## config.mk

```make
export PLATFORM = ihp-sg13g2
export DESIGN_NAME = neural_unit_sequencer
export DESIGN_NICKNAME = d
export VERILOG_FILES = /design/src/rtl/neural_pkg.sv /design/src/rtl/nu_watchdog.sv /design/src/rtl/neural_unit_sequencer.sv
export SDC_FILE = /design/constraint.sdc
export NUM_CORES = 1
export LEC_CHECK = 0
export ABC_AREA = 1
export BUFFER_PORTS_ARGS = -buffer_cell sg13g2_buf_4
export CAP_MARGIN = 30
export CORE_MARGIN = 25
export CORE_UTILIZATION = 30
export CTS_BUF_LIST = sg13g2_buf_4
export DETAILED_ROUTE_END_ITERATION = 8
export SLEW_MARGIN = 20
export SYNTH_ARGS = -nofsm -noshare
export SYNTH_HDL_FRONTEND = slang
export SYNTH_SLANG_ARGS = --single-unit
```

## constraint.sdc

```tcl
create_clock -name clk -period 1.35 [get_ports clk]
set_input_delay 0.27 -clock clk [delete_from_list [all_inputs] [get_ports clk]]
set_output_delay 0.27 -clock clk [all_outputs]
set_load 0.03 [all_outputs]
```

## src/rtl/neural_pkg.sv

```systemverilog
// Shared definitions for the neural unit sequencer.
//   - Default sizing of the weight stream, weight bank and layer result.
//   - Sequencer state encoding.
//   - addr_w(): width of a counter/address able to index n entries (never below 1 bit).
package neural_pkg;

  localparam int NUM_IN_DEF     = 4;
  localparam int WEIGHT_W_DEF   = 8;
  localparam int DATA_W_DEF     = 32;
  localparam int SETTLE_CYC_DEF = 3;
  localparam int TIMEOUT_DEF    = 255;

  typedef enum logic [2:0] {
    ST_IDLE,
    ST_LOAD,
    ST_SETTLE,
    ST_TRIGGER,
    ST_WAIT_DONE,
    ST_HOLD
  } state_t;

  function automatic int addr_w(input int n);
    return (n > 1) ? $clog2(n) : 1;
  endfunction

endpackage

```

## src/rtl/nu_watchdog.sv

```systemverilog
// Watchdog for the neural unit's layer-done handshake.
// Counts cycles in which the sequencer is waiting on the unit.
//   clk     in  clock, rising edge
//   reset   in  synchronous, active-low reset
//   clear   in  restart the count from zero (issued with the sum trigger)
//   enable  in  one more waiting cycle has elapsed without layer-done
//   expired out the current enabled cycle is the TIMEOUT-th one
module nu_watchdog
  import neural_pkg::*;
#(
  parameter int TIMEOUT = TIMEOUT_DEF
) (
  input  logic clk,
  input  logic reset,
  input  logic clear,
  input  logic enable,
  output logic expired
);

  localparam int CW = $clog2(TIMEOUT + 1);

  logic [CW-1:0] count;

  // NOTE: reset is sampled on the clock edge only, so it sits inside the
  // clocked process rather than in the sensitivity list.
  always_ff @(posedge clk) begin
    if (!reset) begin
      count <= '0;
    end else if (clear) begin
      count <= '0;
    end else if (enable && !expired) begin
      count <= count + CW'(1);
    end
  end

  // Flagged one count early so the sequencer can leave on the expiring edge.
  assign expired = (count == CW'(TIMEOUT - 1));

endmodule

```

## src/rtl/neural_unit_sequencer.sv

```systemverilog
// Control stage in front of the 4-input neural unit.
// Loads NUM_IN weights from a valid/ready stream into the unit's weight bank,
// lets the shifters settle, pulses the sum trigger, then waits for layer-done
// and holds the captured layer result until the consumer acknowledges it.
//   clk, reset                  clock; synchronous active-low reset
//   start                       begin an evaluation (IDLE only)
//   reuse_weights               with start: skip the load, keep bank contents
//   layer_sel_in                with start: 1 = activated output, 0 = raw sum
//   w_data, w_valid, w_ready    weight stream (ready only while loading)
//   nu_weight, nu_address,
//   nu_write                    registered weight-bank write port of the unit
//   nu_sum_trigger              one-cycle sum trigger to the unit
//   nu_layer_sel                layer select, held for the whole evaluation
//   nu_layer_out, nu_layer_done layer result and completion from the unit
//   result, result_valid,
//   result_ack                  held result towards the consumer
//   busy                        any state other than IDLE
//   timeout_err                 sticky watchdog flag, cleared by the next start
module neural_unit_sequencer
  import neural_pkg::*;
#(
  parameter int NUM_IN     = NUM_IN_DEF,
  parameter int WEIGHT_W   = WEIGHT_W_DEF,
  parameter int DATA_W     = DATA_W_DEF,
  parameter int SETTLE_CYC = SETTLE_CYC_DEF,
  parameter int TIMEOUT    = TIMEOUT_DEF
) (
  input  logic                        clk,
  input  logic                        reset,
  input  logic                        start,
  input  logic                        reuse_weights,
  input  logic                        layer_sel_in,
  input  logic [WEIGHT_W-1:0]         w_data,
  input  logic                        w_valid,
  output logic                        w_ready,
  output logic [WEIGHT_W-1:0]         nu_weight,
  output logic [addr_w(NUM_IN)-1:0]   nu_address,
  output logic                        nu_write,
  output logic                        nu_sum_trigger,
  output logic                        nu_layer_sel,
  input  logic [DATA_W-1:0]           nu_layer_out,
  input  logic                        nu_layer_done,
  output logic [DATA_W-1:0]           result,
  output logic                        result_valid,
  input  logic                        result_ack,
  output logic                        busy,
  output logic                        timeout_err
);

  localparam int AW = addr_w(NUM_IN);
  localparam int SW = addr_w(SETTLE_CYC);

  state_t        state, state_next;
  logic [AW-1:0] wcnt;
  logic [SW-1:0] scnt;

  logic accept_start;
  logic w_accept;
  logic wd_clear;
  logic wd_enable;
  logic wd_expired;
  logic timeout_hit;
  logic done_hit;

  nu_watchdog #(
    .TIMEOUT (TIMEOUT)
  ) u_watchdog (
    .clk     (clk),
    .reset   (reset),
    .clear   (wd_clear),
    .enable  (wd_enable),
    .expired (wd_expired)
  );

  always_ff @(posedge clk) begin
    if (!reset) begin
      state <= ST_IDLE;
    end else begin
      state <= state_next;
    end
  end

  // NOTE: every output of this block gets a default before the case, so no
  // path leaves a signal unassigned and no latch is inferred.
  always_comb begin
    state_next     = state;
    w_ready        = 1'b0;
    nu_sum_trigger = 1'b0;
    accept_start   = 1'b0;
    w_accept       = 1'b0;
    wd_clear       = 1'b0;
    wd_enable      = 1'b0;
    timeout_hit    = 1'b0;
    done_hit       = 1'b0;
    unique case (state)
      ST_IDLE: begin
        if (start) begin
          accept_start = 1'b1;
          state_next   = reuse_weights ? ST_SETTLE : ST_LOAD;
        end
      end
      ST_LOAD: begin
        w_ready = 1'b1;
        if (w_valid) begin
          w_accept = 1'b1;
          // Ready drops on the same edge as the last accept.
          if (wcnt == AW'(NUM_IN - 1)) state_next = ST_SETTLE;
        end
      end
      ST_SETTLE: begin
        if (scnt == SW'(SETTLE_CYC - 1)) state_next = ST_TRIGGER;
      end
      ST_TRIGGER: begin
        nu_sum_trigger = 1'b1;
        wd_clear       = 1'b1;
        state_next     = ST_WAIT_DONE;
      end
      ST_WAIT_DONE: begin
        // Done is checked first so it wins over a simultaneous expiry.
        if (nu_layer_done) begin
          done_hit   = 1'b1;
          state_next = ST_HOLD;
        end else begin
          wd_enable = 1'b1;
          if (wd_expired) begin
            timeout_hit = 1'b1;
            state_next  = ST_IDLE;
          end
        end
      end
      ST_HOLD: begin
        if (result_ack) state_next = ST_IDLE;
      end
      default: state_next = ST_IDLE;
    endcase
  end

  assign busy = (state != ST_IDLE);

  // NOTE: state-holding signals use non-blocking assignments so every
  // register samples the pre-edge value of the others.
  always_ff @(posedge clk) begin
    if (!reset) begin
      wcnt         <= '0;
      scnt         <= '0;
      nu_weight    <= '0;
      nu_address   <= '0;
      nu_write     <= 1'b0;
      nu_layer_sel <= 1'b0;
      result       <= '0;
      result_valid <= 1'b0;
      timeout_err  <= 1'b0;
    end else begin
      nu_write <= w_accept;
      if (w_accept) begin
        nu_weight  <= w_data;
        nu_address <= wcnt;
        wcnt       <= wcnt + AW'(1);
      end

      if (accept_start) begin
        nu_layer_sel <= layer_sel_in;
        timeout_err  <= 1'b0;
        wcnt         <= '0;
      end else if (busy && state_next == ST_IDLE) begin
        nu_layer_sel <= 1'b0;
      end

      scnt <= (state == ST_SETTLE) ? scnt + SW'(1) : '0;

      if (done_hit) begin
        result       <= nu_layer_out;
        result_valid <= 1'b1;
      end else if (state == ST_HOLD && result_ack) begin
        result_valid <= 1'b0;
      end

      if (timeout_hit) timeout_err <= 1'b1;
    end
  end

endmodule

```

==> run metrics, run 1 <==
status complete, but fails checks; failing checks fanout limit; Pins Over Slew Limit 0; Synth warnings 1; Fmax achieved 0.800 GHz; GRT Residual Overflow 0; final-report setup violation count 0; CTS tree built; DR vias between 2000 and 2500; CTS Buf Count 17; vias in the first global route about 2600; register area share after synthesis 0.597; DR WL/cell between 20 and 25 µm; synth top area cells dfrbpq_1 60%, a21oi_1 9.1%, o21ai_1 8.5%, inv_1 6.6%, nand2_1 3.0%; leading cell type in the layout, fill and taps excluded buf_4; Hold WC Path Type input pin to flop; Row Count 33; CP Capture Type output pin; TritonCTS Sinks 61; GRT Resource Usage Total 0.0472; Yosys cell types 22; Via density 4.79; Worst-Skew Late Latency around 280 ps; number of diodes 0; initial core utilization 0.312; # DRC 0; pre-CTS setup slack 194 ps; final wirelength 10900 µm; hold_buf cts 0; Leak approximately 590 nW; largest net degree at the start of global routing 17; CP Cell Sequence inv_4, nor3_1, buf_2, buf_4; mapped cell area around 5000 µm²; Net Sw Frac 0.169; total power ~3.8 mW; Crit Path Class flop to output pin; CP required between 1000 and 1500 ps; r2r setup slk about 190 ps; Cells after Synth just over 300; clock skew between 4 and 5 ps; Syn Area/Cell around 16 µm²; Critical Path AT around 980 ps; Die Area around 32000 µm²; Post-CTS Setup Bufs 0; post-synth top area cell dfrbpq_1; share of cells above drive strength 1 0.255; post-layout min period 1250 ps; Placeable Area 16000 µm²; CTS H-tree depth 4; die height 179 µm; CTS root buffer buf_4; # nets final 546; Port Buffers 96; First-pass DRT Iterations 4; cell area power density 524 nW/µm²; Resized cells post-CTS 0; crit share post-route 0.926; HPWL Detailed ~9100 µm; Top Ports 97; Rel. slew slack 0.909; worst setup margin about 100 ps; final hold violations 0; Switch Pwr between 0.6 and 0.7 mW; worst-margin pin slew between 200 and 250 ps; worst vdd ir ~8000 µV; Flop pwr share 0.671; clock transition at the registers of the reported paths about 40 ps; critical path's slowest cell dfrbpq_1; crit-path max FO 5; Synth Register Bits 61; final antenna-violating net count 0; initial antenna violation count 0; slowest stage delay, CP 260 ps; Fin Setup TNS 0 ps; share of the synthesized area in the top cell type 0.597; internal power around 3.1 mW; 1st-iter DRT viols 71; first-pass GRT wire length ~16000 µm; Gate power share 0.092; most frequent cells in the layout 113 x buf_4, 64 x inv_1, 61 x dfrbpq_1, 61 x tiehi, 50 x a21oi_1; Clock Tree Buf Depth 2; max-fanout violation count 1; area grow syn2layout 43.7%; clock share of power 0.237; Critical Path Source Type flop; Die Width 179 µm; max_cap viols 0; Placer Congestion about 0.56; tap cells 0
area by class of cell:
class                      instances  area [µm²]
timing repair buffer             122        1620
clock buffer                      17         247
multi-input combinational        171        1520
sequential                        61        2990
clock inverter                     3        16.3
tie                               61         443
fill                             988        8850
inverter                          64         361
flip-flops by register name, summed over array words and instances, names as in the netlist:
| signal | cells |
|---|---|
| result | 32 |
| nu_weight | 8 |
| u_watchdog.count | 8 |
| state | 3 |
| nu_address | 2 |
| scnt | 2 |
| wcnt | 2 |
| nu_layer_sel | 1 |
| nu_write | 1 |
| result_valid | 1 |
| timeout_err | 1 |
final timing paths:
| path | startpoint | cells after the start | endpoint |
|---|---|---|---|
| worst max-delay path | state[0]$_SDFF_PN0_ | 4 | w_ready |
| worst min-delay path | w_data[7] | 3 | nu_weight[7]$_SDFFE_PN0P_ |
| worst max register to register | state[2]$_SDFF_PN0_ | 7 | u_watchdog.count[7]$_SDFFE_PP0P_ |
| worst min register to register | scnt[0]$_SDFF_PN0_ | 1 | scnt[0]$_SDFF_PN0_ |
synth_stat cells, drive strengths merged:
cell	count
dfrbpq	61
o21ai	47
a221oi	1
nand4	2
a21oi	50
buf	14
nor2b	4
inv	64
xnor2	2
nor2	22
nor3	12
nand3	6
nand2	23
tiehi	1
nand2b	2
critical path: cells and delay by family (launching register included):
kind / cells / cell delay [ps]
simple gates: 1 / 130
flops: 1 / 260
buf+inv: 3 / 310
power by group through the flow:
| stage | Combinational, mW | Clock [mW] | Sequential (mW) |
|---|---|---|---|
| after global routing | 0.384 | 1.01 | 2.53 |
| after floorplan | 0.139 | 0 | 2.59 |
| final | 0.347 | 0.893 | 2.53 |
| after global placement | 0.344 | 0 | 2.56 |
| after CTS | 0.348 | 0.935 | 2.53 |
| after detailed placement | 0.346 | 0 | 2.56 |
per-layer routing:
| layer | up-vias | part of all wire | wire length, µm | GRT usage |
|---|---|---|---|---|
| Metal2 | 1014 | 0.47 | 5150 | 0.101 |
| Metal1 | 1363 | - | - | - |
| Metal5 | - | 0.0012 | 13 | 0 |
| Metal4 | 2 | 0.0022 | 24 | 0 |
| Metal3 | 13 | 0.53 | 5750 | 0.0886 |
cell families after synthesis:
kind of cell	synth area share
buffers and inverters	0.0993
and+or+nand+nor	0.118
other	0.00145
AOI/OAI and AO/OA	0.179
xor gates and xnor gates	0.00580
DFF	0.597
per-stage QoR:
| step | cell area (µm²) | util | hold WS (ps) | std cells |
|---|---|---|---|---|
| floorplan | 5440 | - | 261 | 371 |
| detailed placement | 6920 | 0.431 | 279 | 479 |
| CTS | 7190 | 0.448 | 140 | 499 |
| global route | 7200 | 0.448 | 127 | 499 |
| global placement | 6920 | 0.431 | 277 | 479 |
| finish | 7200 | 0.448 | 154 | 499 |
Note: power is estimated with default switching activity, not from simulation.
==> inputs of run 2 (changes only) <==
--- a/config.mk
+++ b/config.mk
@@ -15,4 +15,5 @@
 export SLEW_MARGIN = 20
 export SYNTH_ARGS = -nofsm -noshare
 export SYNTH_HDL_FRONTEND = slang
+export SYNTH_HIERARCHICAL = 1
 export SYNTH_SLANG_ARGS = --single-unit
==> run 2 against run 1 <==
Compared with the run above: power decreased by 1.3%; global-route usage about the same; clock skew rose by 0.90 ps; the flow still finishes with violations (fanout limit); sequential cell count unchanged; largest power group unchanged; synthesized area up 0.98%; first-iteration DRC count up 27%; wire length down 1.6%; via count decreased by 2.0%.
==> run metrics, run 2 <==
cell area power density a little over 500 nW/µm²; Fin Setup TNS 0 ps; register area share after synthesis 0.591; synth cell count leaders 61 x dfrbpq_1, 61 x inv_1, 52 x a21oi_1; CP Cell Sequence inv_1, nor3_2, buf_2, buf_4; Clock Tree Buf Depth 2; Via density around 4.7; initial antenna violation count 0; Yosys cell types 25; top flop regs result (32), nu_weight (8), u_watchdog/count (8); unrepaired setup endpoints after global routing false; CTS Buf Count 17; post-synth top area cell dfrbpq_1; RR Startpoint state[2]$_SDFF_PN0_; Synth Register Bits 61; die height 180 µm; worst setup margin approximately 130 ps; area grow syn2layout 42.7%; Final Cell Area ~7200 µm²; share of cells above drive strength 1 0.275; Placeable Area roughly 16000 µm²; CTS H-tree depth 4; placed inst area roughly 7000 µm²; Port Buffers 96; Hold Slack 191 ps; DR vias 2343; vias in the first global route 2479; crit share post-route 0.904; CP Capture Type output pin; worst-margin pin slew between 150 and 200 ps; largest net degree at the start of global routing 17; CP required 1080 ps; Placer Congestion approximately 0.54; worst vdd ir 5300 µV; initial core utilization 0.314; failing checks fanout limit; Pins Over Slew Limit 0; final antenna-violating net count 0; Row Count 33; crit path from state[0]$_SDFF_PN0_; Die Area about 32000 µm²; Synth warnings 4; GRT Resource Usage Total 0.0468; leading cell type in the layout, fill and taps excluded buf_4; first-pass GRT wire length ~16000 µm; hold_buf cts 0; most frequent cells in the layout 117 x buf_4, 64 x inv_1, 61 x dfrbpq_1, 61 x tiehi, 52 x a21oi_1; # nets final ~550; critical path's slowest cell dfrbpq_1; DR WL/cell around 22 µm; synth top area cells dfrbpq_1 59%, a21oi_1 9.3%, o21ai_1 7.7%, inv_1 6.6%, nand2_1 3.3%; final-report setup violation count 0; pre-CTS setup slack 185 ps; Syn Area/Cell between 15 and 20 µm²; First-pass DRT Iterations 4; Cells after Synth 313; Leak 596 nW; r2r setup slk roughly 140 ps; Worst-Skew Late Latency ~280 ps; final hold violations 0; clock transition at the registers of the reported paths ~40 ps; share of the synthesized area in the top cell type 0.591; worst reg2reg path depth 8; Rel. slew slack 0.931; Fmax achieved approximately 0.82 GHz; GRT Residual Overflow 0; Critical Path Source Type flop; crit path to w_ready; number of diodes 0; largest reg by FF count result; 1st-iter DRT viols 90; TritonCTS Sinks 61; max-fanout violation count 1; post-layout min period approximately 1200 ps; max reg flops 32; final wirelength roughly 11000 µm; Hold WC Path Type input pin to flop; Crit Path Class flop to output pin; clock skew 5.64 ps; tap cells 0; mapped cell area around 5000 µm²; Top Ports between 90 and 100; # DRC 0; status complete, but fails checks; CTS tree built; max_cap viols 0; FF-to-FF End u_watchdog/count[5]$_SDFFE_PP0P_; total power 3.72 mW; crit-path max FO 6; Critical Path AT about 950 ps; Die Width 180 µm; HPWL Detailed 8980 µm; Post-synth top flop dfrbpq_1; CTS root buffer buf_4; slowest stage delay, CP 250 ps
run 2: how the worst min path moves through the flow:
stage,slack [ps],start,end,cells after the start
detailed placement,280,scnt[0]$_SDFF_PN0_,scnt[0]$_SDFF_PN0_,1
global route,160,nu_layer_out[28],result[28]$_SDFFE_PN0P_,3
finish,190,nu_layer_out[17],result[17]$_SDFFE_PN0P_,3
CTS,170,nu_layer_out[17],result[17]$_SDFFE_PN0P_,3
floorplan,260,scnt[0]$_SDFF_PN0_,scnt[0]$_SDFF_PN0_,1
global placement,270,scnt[0]$_SDFF_PN0_,scnt[0]$_SDFF_PN0_,1
run 2: kinds of logic (layout without fill, tap and decap cells):
kind of cell    Yosys count  in the layout  share of synthesized area
compound gates           95             95                      0.170
simple gates             75             75                      0.130
flops                    61             61                      0.591
xor+xnor                  3              3                    0.00861
buf+inv                  77            204                     0.0972
other cells               2             61                    0.00287
run 2: power by group:
group	internal, mW	total, mW	switching (mW)
logic	0.150	0.319	0.168
registers	2.50	2.52	0.0190
clock network	0.463	0.881	0.418
total	3.12	3.72	0.605
run 2: timing repair:
item	CTS	global route
resized for setup	0	2
endpoints found under the hold margin	0	0
setup buffers	0	0
endpoints found under the setup margin	0	2
run 2: final cells by class:
cell class | count | area, µm²
timing repair buffer | 121 | 1610
inverter | 63 | 347
multi-input combinational | 173 | 1560
clock buffer | 17 | 247
clock inverter | 3 | 16.3
tie | 61 | 443
fill | 997 | 8890
sequential | 61 | 2990
run 2: metal layers:
layer   up-vias  wire length [µm]  global-route usage
Metal1     1356                 -                   -
Metal3        0              4810              0.0753
Metal5        -                 0                   0
Metal4        0                 0                   0
Metal2      987              5940               0.116
run 2: through the flow:
| step | util | instances |
|---|---|---|
| floorplan | - | 372 |
| global placement | 0.432 | 479 |
| detailed placement | 0.432 | 479 |
| CTS | 0.448 | 499 |
| global route | 0.448 | 499 |
| finish | 0.448 | 499 |
run 2: worst max-delay path: cells and delay by family, from the launching register on:
| family | cells | cell delay (ps) |
|---|---|---|
| simple gates | 1 | 120 |
| flops | 1 | 250 |
| buf+inv | 3 | 300 |
==> inputs of run 3 (changes only) <==
==> constraint.sdc (replaced) <==
create_clock -name clk -period 1.1 [get_ports clk]
set_input_delay 0.22 -clock clk [delete_from_list [all_inputs] [get_ports clk]]
set_output_delay 0.22 -clock clk [all_outputs]
set_load 0.03 [all_outputs]
==> run 3 against run 2 <==
Compared with the run above: the flow still finishes with violations (fanout limit); largest power group unchanged; core utilization increased by 3.5 points; first-iteration DRC count decreased by 10%; count of clock-buffer cells in the layout unchanged; power increased by 25%; die area unchanged; critical endpoint is now u_watchdog/count[5]$_SDFFE_PP0P_; global-route usage increased by 0.34 points.
==> run metrics, run 3 (synthesis results as in run 2) <==
Pins Over Slew Limit 0; Die Width 180 µm; 1st-iter DRT viols between 80 and 90; first-pass GRT wire length 17600 µm; GRT Max-Usage Layer Metal2; TritonCTS Sinks 61; Hold Slack 134 ps; max-fanout violation count 1; r2r setup slk slightly below 0.6 ps; Leak 571 nW; # DRC 0; Rel. slew slack 0.937; Hold WC Path Type input pin to flop; CTS H-tree depth 4; crit-path max FO 4; post-layout min period 1100 ps; Placer Congestion 0.514; GRT Metal2 Usage 0.127; clock skew about 5.8 ps; slowest stage delay, CP roughly 200 ps; clock transition at the registers of the reported paths ~40 ps; CTS Buf Count 17; Via density between 4 and 5; crit share post-route 0.999; Fin Setup TNS 0 ps; First-pass DRT Iterations 4; hold_buf cts 0; Die Area approximately 32000 µm²; initial core utilization 0.314; DR vias 2486; failing checks fanout limit; final hold violations 0; placed cells 492; worst-margin pin slew 159 ps; register area 2990 µm²; most frequent cells in the layout 112 x buf_4, 62 x inv_1, 61 x tiehi; largest reg by FF count result; Metal4 usage 0; CTS tree built; cell area power density 598 nW/µm²; die height ~180 µm; area of the multi-input gates about 1600 µm²; leading cell type in the layout, fill and taps excluded buf_4; CP required 1260 ps; Critical Path Source Type flop; final core utilization 0.483; Placeable Area 16100 µm²; fillers slightly below 1000; Critical Path AT approximately 1300 ps; # nets final approximately 580; largest net degree at the start of global routing 17; Port Buffers 96; Top Ports 97; unrepaired setup endpoints after global routing true; Metal3 GRT Util 0.0789; final non-filler cell total between 500 and 600; worst vdd ir ~7700 µV; CP Cell Sequence inv_4, nor3_2, and2_1, nand3_1, nor2_2, and3_1, nor2_2, nor3_2; CTS root buffer buf_4; placed inst area around 7100 µm²; Fmax achieved between 0.9 and 1 GHz; crit path buf inv count 1; status complete, but fails checks; final wirelength around 12000 µm; HPWL Detailed 9280 µm; max reg flops 32; initial antenna violation count 0; Clock Tree Buf Depth 2; tap cells 0; CP Capture Type flop; vias in the first global route 2617; GRT Residual Overflow 0; GRT Resource Usage Total 0.0502; share of cells above drive strength 1 0.313; DR WL/cell roughly 22 µm; final antenna-violating net count 0; top flop regs result (32), nu_weight (8), u_watchdog/count (8); Crit Path Class flop to flop; number of diodes 0; final-report setup violation count 0; Worst-Skew Late Latency 280 ps; max_cap viols 0; Top delay family on crit path simple AND/OR/NAND/NOR gates; Row Count 33; critical path's slowest cell dfrbpq_2; Final Cell Area 7780 µm²; area grow syn2layout 53.9%
[run 3: changes by cell type in the layout (fill, tap and decap cells not counted), moves of 3 or more]
cell      delta
buf_1       +15
buf_16       +4
a21oi_2      +4
a21oi_1      -4
buf_2        +5
buf_8       +10
dfrbpq_2     +3
dfrbpq_1     -3
buf_4        -5
[run 3: worst reg2reg max path: stages, from the launching register on]
cell and delay (ps):
dfrbpq_2 200, inv_4 30, nor3_2 110, and2_1 140, nand3_1 120, nor2_2 110
and3_1 150, nor2_2 40, nor3_2 50
[run 3: final cells by class]
| cell class | count | share of cell area |
|---|---|---|
| multi-input combinational | 173 | 0.207 |
| inverter | 63 | 0.0459 |
| timing repair buffer | 150 | 0.272 |
| sequential | 61 | 0.385 |
| clock buffer | 17 | 0.0317 |
| tie | 61 | 0.0569 |
| clock inverter | 3 | 0.00210 |
[run 3: per-layer routing]
layer / part of all wire / up-vias / wire length (µm)
Metal1: - / 1412 / -
Metal2: 0.57 / 1054 / 6560
Metal3: 0.43 / 20 / 4920
Metal4: 0.0065 / 0 / 75
Metal5: 0 / - / 0
[run 3: through the flow]
step	setup slack [ps]	power (mW)
floorplan	38.0	3.31
global placement	57.8	3.53
detailed placement	10.2	3.54
CTS	-7.30	4.67
global route	-84.9	4.84
finish	0.584	4.65
[run 3: path summary, 6_finish.rpt]
check,startpoint,endpoint,cells after the start
max,state[2]$_SDFF_PN0_,u_watchdog/count[5]$_SDFFE_PP0P_,8
min,w_data[0],nu_weight[0]$_SDFFE_PN0P_,3
min reg2reg,scnt[0]$_SDFF_PN0_,scnt[0]$_SDFF_PN0_,1
max reg2reg,state[2]$_SDFF_PN0_,u_watchdog/count[5]$_SDFFE_PP0P_,8
[run 3: what timing repair did]
action	in CTS	in global routing
gates resized for setup	13	32
endpoints found under the hold margin	0	0
setup buffers	3	13
pin swaps	2	11
setup endpoints to repair	4	33
[run 3: power by group]
part | total [mW] | switching [mW] | internal (mW)
registers | 3.10 | 0.0232 | 3.07
clock network | 1.10 | 0.530 | 0.568
logic | 0.454 | 0.225 | 0.228
total | 4.65 | 0.778 | 3.87
